**src/rtl/color_interpolator_arbiter.sv**
```systemverilog
// Round-robin arbiter sharing one pipelined color interpolator between two
// requesters; a tag pipeline routes each result back to its owner.
module color_interpolator_arbiter #(
    parameter  int SUB_PIXEL_WIDTH = 8,
    parameter  int IP_LATENCY      = 2,
    localparam int PIXEL_WIDTH     = 4 * SUB_PIXEL_WIDTH
) (
    input  logic                   aclk,
    input  logic                   reset,

    input  logic                   s0_valid,
    output logic                   s0_ready,
    input  logic [15:0]            s0_intensity,
    input  logic [PIXEL_WIDTH-1:0] s0_colorA,
    input  logic [PIXEL_WIDTH-1:0] s0_colorB,

    input  logic                   s1_valid,
    output logic                   s1_ready,
    input  logic [15:0]            s1_intensity,
    input  logic [PIXEL_WIDTH-1:0] s1_colorA,
    input  logic [PIXEL_WIDTH-1:0] s1_colorB,

    output logic                   m0_valid,
    input  logic                   m0_ready,
    output logic [PIXEL_WIDTH-1:0] m0_color,

    output logic                   m1_valid,
    input  logic                   m1_ready,
    output logic [PIXEL_WIDTH-1:0] m1_color,

    output logic                   ip_ce,
    output logic [15:0]            ip_intensity,
    output logic [PIXEL_WIDTH-1:0] ip_colorA,
    output logic [PIXEL_WIDTH-1:0] ip_colorB,
    input  logic [PIXEL_WIDTH-1:0] ip_mixedColor
);

    logic [IP_LATENCY:1] vld_q, vld_d;
    logic [IP_LATENCY:1] tag_q, tag_d;
    logic                rr_ptr_q, rr_ptr_d;

    logic head_vld;
    logic head_tag;
    logic head_ready;
    logic stall;
    logic grant_valid;
    logic grant_id;

    always_ff @(posedge aclk or posedge reset) begin
        if (reset) begin
            vld_q    <= '0;
            tag_q    <= '0;
            rr_ptr_q <= 1'b0;
        end else begin
            vld_q    <= vld_d;
            tag_q    <= tag_d;
            rr_ptr_q <= rr_ptr_d;
        end
    end

    // A blocked head freezes the whole pipe, including the interpolator.
    always_comb begin
        head_vld   = vld_q[IP_LATENCY];
        head_tag   = tag_q[IP_LATENCY];
        head_ready = head_tag ? m1_ready : m0_ready;
        stall      = head_vld && !head_ready;
        ip_ce      = !stall;
    end

    always_comb begin
        grant_valid = s0_valid || s1_valid;
        if (s0_valid && s1_valid) begin
            grant_id = rr_ptr_q;
        end else begin
            grant_id = s1_valid;
        end
    end

    always_comb begin
        s0_ready = !stall && !reset && grant_valid && !grant_id;
        s1_ready = !stall && !reset && grant_valid &&  grant_id;
    end

    always_comb begin
        if (grant_valid && grant_id) begin
            ip_intensity = s1_intensity;
            ip_colorA    = s1_colorA;
            ip_colorB    = s1_colorB;
        end else begin
            ip_intensity = s0_intensity;
            ip_colorA    = s0_colorA;
            ip_colorB    = s0_colorB;
        end
    end

    always_comb begin
        vld_d    = vld_q;
        tag_d    = tag_q;
        rr_ptr_d = rr_ptr_q;
        if (ip_ce) begin
            vld_d[1] = grant_valid;
            tag_d[1] = grant_id;
            for (int k = 2; k <= IP_LATENCY; k++) begin
                vld_d[k] = vld_q[k-1];
                tag_d[k] = tag_q[k-1];
            end
            if (grant_valid) begin
                rr_ptr_d = ~grant_id;
            end
        end
    end

    always_comb begin
        m0_valid = head_vld && !head_tag;
        m1_valid = head_vld &&  head_tag;
        m0_color = ip_mixedColor;
        m1_color = ip_mixedColor;
    end

endmodule

```
**config.mk**
```make
export PLATFORM = asap7
export DESIGN_NAME = color_interpolator_arbiter
export DESIGN_NICKNAME = d
export VERILOG_FILES = /design/src/rtl/color_interpolator_arbiter.sv
export SDC_FILE = /design/constraint.sdc
export NUM_CORES = 1
export LEC_CHECK = 0
export BUFFER_PORTS_ARGS = -buffer_cell BUFx2_ASAP7_75t_R
export CAP_MARGIN = 5
export CORE_AREA = 1 1 11 11.2
export CORNER = TC
export DETAILED_ROUTE_END_ITERATION = 10
export DIE_AREA = 0 0 12 12.2
export HOLD_SLACK_MARGIN = 3.0
export PLACE_DENSITY = 0.74
export SLEW_MARGIN = 5
export SYNTH_ARGS = -nofsm -noshare
export SYNTH_HDL_FRONTEND = slang
export SYNTH_SLANG_ARGS = --single-unit
```
**constraint.sdc**
```tcl
# times in ps, capacitances in fF
create_clock -name aclk -period 390 [get_ports aclk]
set_clock_uncertainty 5 [all_clocks]
set_input_delay 78 -clock aclk [delete_from_list [all_inputs] [get_ports aclk]]
set_output_delay 78 -clock aclk [all_outputs]
set_load 0.5 [all_outputs]
```
Word-level counts from Yosys, hierarchy flattened
Index checks and enable logic that the tools add are counted.
- register bits: 5
- input port bits: 198
- output and inout bits: 149
- muxes and demuxes: 5
- bitwise gates (word level): 2
- reductions and logical operators: 16
- operators with widths (operator ; number):
    $mux 32 ; 2
    $mux 16 ; 1
    $logic_and 1x1->1 ; 9
    $logic_not 1->1 ; 5
    $mux 1 ; 2
    $not 1->1 ; 2
    $reduce_and 2->1 ; 1
    $logic_or 1x1->1 ; 1

Logic depth before layout (Yosys ltp)
- word-level depth: 7
- gate-level depth with buffers: 5
- depth with buffers taken out: 4

Worst setup path before layout
Ideal clock, no wire load.
- path kind: reg2out
- start point: reg rr_ptr_q
- end point: out ip_colorA[0]
- data arrival time: 190.7 ps
- path slack: 116.3 ps
- cell stages (with the launch flop): 5
- buffers on the path: 1
- path through: DFFASRHQNx1 -> NAND2x2 -> NAND2x2 -> BUFx6f -> AO21x2
- word-level cells in the longest chain between the ends: 3
- RTL lines (item ; line ; RTL):
    start: declaration ; 40 ; logic rr_ptr_q, rr_ptr_d;
    start signal: assignment ; 57 ; rr_ptr_q <= rr_ptr_d;
    $mux 1 ; 72 ; if (s0_valid && s1_valid) begin
    $logic_and 1x1->1 ; 85 ; if (grant_valid && grant_id) begin
    $mux 32 ; 85 ;
    end: declaration ; 33 ; output logic [PIXEL_WIDTH-1:0] ip_colorA,
Every way passes these cells.

Worst setup path after layout
- start point: reg rr_ptr_q
- end point: out ip_colorA[8]
The elaborated chain is that of the path after synthesis.

==> results by group <==
Timing
  – Slew HR: 0.476
  – Slew Limit Fails: 0
  – FMAX: 2580 MHz
  – Count of final setup violators: 0
  – Final hold viol count: 0
  – Final hold slack: 46.9 ps
  – RSZ-0062 raised after global routing: false
  – Setup TNS Final: 0 ps
  – Min Tclk post-route: 387 ps
  – Least-Margin Pin Slew: 168 ps
  – Fin crit share: 0.993

Route
  – First drt pass iteration count: 4
  – Routed via count: 3335
  – DRC marker count from the first detailed-route iteration: 49
  – Post-route ant nets: 0
  – Drt drc: 0
  – Vias per cell: 6.34
  – WL final: roughly 1000 um
  – WL/cell: roughly 1.9 um

Global route
  – GRT Overall Usage: 0.0738
  – Vias in the first global route: around 3300
  – First-pass GRT wire length: ~1500 um
  – Total gr overflow: 0
  – Largest net degree at the start of global routing: just over 80

CTS
  – Post-CTS sizing: 0
  – CTS clk-pin slew, worst paths: between 10 and 15 ps
  – H-tree depth: 1
  – CTS Buf Count: 3
  – Clock latency on the worst-skew pair: 35 ps
  – Clock tree buffer depth: 2
  – Hold Buf Count CTS: 0
  – Postcts setup bufs: 0
  – CTS Sinks: 5
  – Clock Root Buffer: BUFx2
  – CTS tree: done

Yosys
  – Yosys synthesis warning count: 1
  – Mapped Area: 27.0 sq um
  – Mean Syn Cell Area: 0.0959 sq um
  – Synth unique cells: 21
  – #FFs+latches synth: 5
  – Cells after Synth: 281
  – Sequential area share after synthesis: 0.0703

Flow run
  – Max Cap Viol: 0

Worst setup path
  – Critical Path AT: 304 ps
  – Worst setup EP type: primary output
  – Crit path required time: 307 ps
  – CP Class: reg -> out
  – Peak fanout along the critical path: 80
  – Critical path launch point type: register

Die
  – DIE HEIGHT: 12.2 um
  – Core area: approximately 99 sq um
  – Die ar.: 146 sq um
  – Initial Util: 0.272
  – Row count: 37
  – I/O pins: 347
  – Die width: 12 um

Pwr
  – Worst vdd ir: ~2700 uV
  – PwrDens: 6690 nW/um^2
  – Pleak: 34.2 nW

Placement
  – Final HPWL DP: approximately 820 um
  – Port bufs: 250
  – GPL Wtd Cong: 0.560
  – Placed Area: around 41 sq um

Run status
  – Outcome: completed

Min path
  – Worst Hold Class: in -> async

Layout
  – Final design instance area without fill: 41.0 sq um
  – Ratio of cells with drive above 1 in the final layout: 0.768
  – Number of diodes: 0
  – Fin nets: 651
  – Area Overhead vs Synth: 51.9%
[logic make-up (layout without fill, tap and decap cells)]
group / Yosys count / in the layout / share of synthesized area
AO/OA/AOI/OAI: 89 / 89 / 0.343
buffers and inverters: 94 / 261 / 0.280
flip-flops: 5 / 5 / 0.0703
other: 1 / 5 / 0.00162
AND/OR/NAND/NOR: 92 / 92 / 0.305
[layout by cell type, fill, tap and decap left out, drive strengths merged]
| cell | synthesis | routed |
|---|---|---|
| NOR2 | 3 | 3 |
| AND3 | 83 | 83 |
| OAI21 | 3 | 3 |
| OA21 | 3 | 3 |
| AND2 | 2 | 2 |
| BUF | 90 | 257 |
| NAND2 | 3 | 3 |
| OR2 | 1 | 1 |
| AOI21 | 1 | 1 |
| DFFASRHQN | 5 | 5 |
| TIEHI | 1 | 5 |
| INV | 4 | 4 |
| AO211 | 1 | 1 |
| AO21 | 81 | 81 |
[sequential cells by signal, indices dropped and copies added, names as in the netlist]
signal	count
tag_q	2
rr_ptr_q	1
vld_q	2
[where the power goes]
group	leakage (nW)	internal (mW)	switching [mW]
logic	33.0	0.135	0.0879
clock network	0.273	0.0103	0.00611
registers	0.879	0.0247	0.00986
[final timing paths]
kind	start	to	slack (ps)	cells after the start
worst min-delay path	reset	tag_q[1]	47	2
worst max register to register	rr_ptr_q	tag_q[1]	156	4
min in group aclk	vld_q[1]	vld_q[2]	53	1
max in group asynchronous	reset	tag_q[2]	319	2
worst max-delay path	rr_ptr_q	ip_colorA[8]	3	5
worst min register to register	vld_q[1]	vld_q[2]	53	1
[per-stage QoR]
step | setup WS [ps] | cells | util | power (mW)
finish | 2.64 | 526 | 0.413 | 0.274
detailed placement | 60.1 | 522 | 0.410 | 0.259
global placement | 62.1 | 522 | 0.410 | 0.257
floorplan | 116 | 285 | - | 0.196
global route | 21.9 | 526 | 0.413 | 0.288
CTS | 35.5 | 526 | 0.413 | 0.276
[cell type report]
| type | instances | area [sq um] |
|---|---|---|
| fillers | 525 | 58.3 |
| well taps | 74 | 2.16 |
| inverters | 4 | 0.190 |
| tie cells | 5 | 0.219 |
| clock buffers | 4 | 0.292 |
| repair buffers | 253 | 18.7 |
| multi-input cells | 181 | 17.5 |
| flip-flops and latches | 5 | 1.90 |
[synthesized netlist by cell type, drive strengths merged]
cell	count	area share
NOR2	3	0.0097
AND2	2	0.0087
OR2	1	0.0032
AOI21	1	0.0043
OAI21	3	0.013
BUF	90	0.27
DFFASRHQN	5	0.070
AO211	1	0.0087
NAND2	3	0.014
AO21	81	0.31
TIEHI	1	0.0016
INV	4	0.0070
AND3	83	0.27
OA21	3	0.011
[critical path, cell delays in order (launching register included)]
cell and delay, ps:
DFFASRHQNx1 77, NAND2x2 29, NAND2x2 11, BUFx6f 31
AO21x2 52, BUFx2 20
[metal layers]
layer	routed length, um	vias to the layer above	global-route usage	share of wire
M5	140	28	0.0601	0.14
M7	0	-	0	0
M3	357	327	0.118	0.37
M4	170	213	0.0519	0.17
M2	302	1510	0.138	0.31
M6	6	0	0.00550	0.0061
M1	-	1257	-	-
No activity file was read; power rests on OpenSTA's default activity.
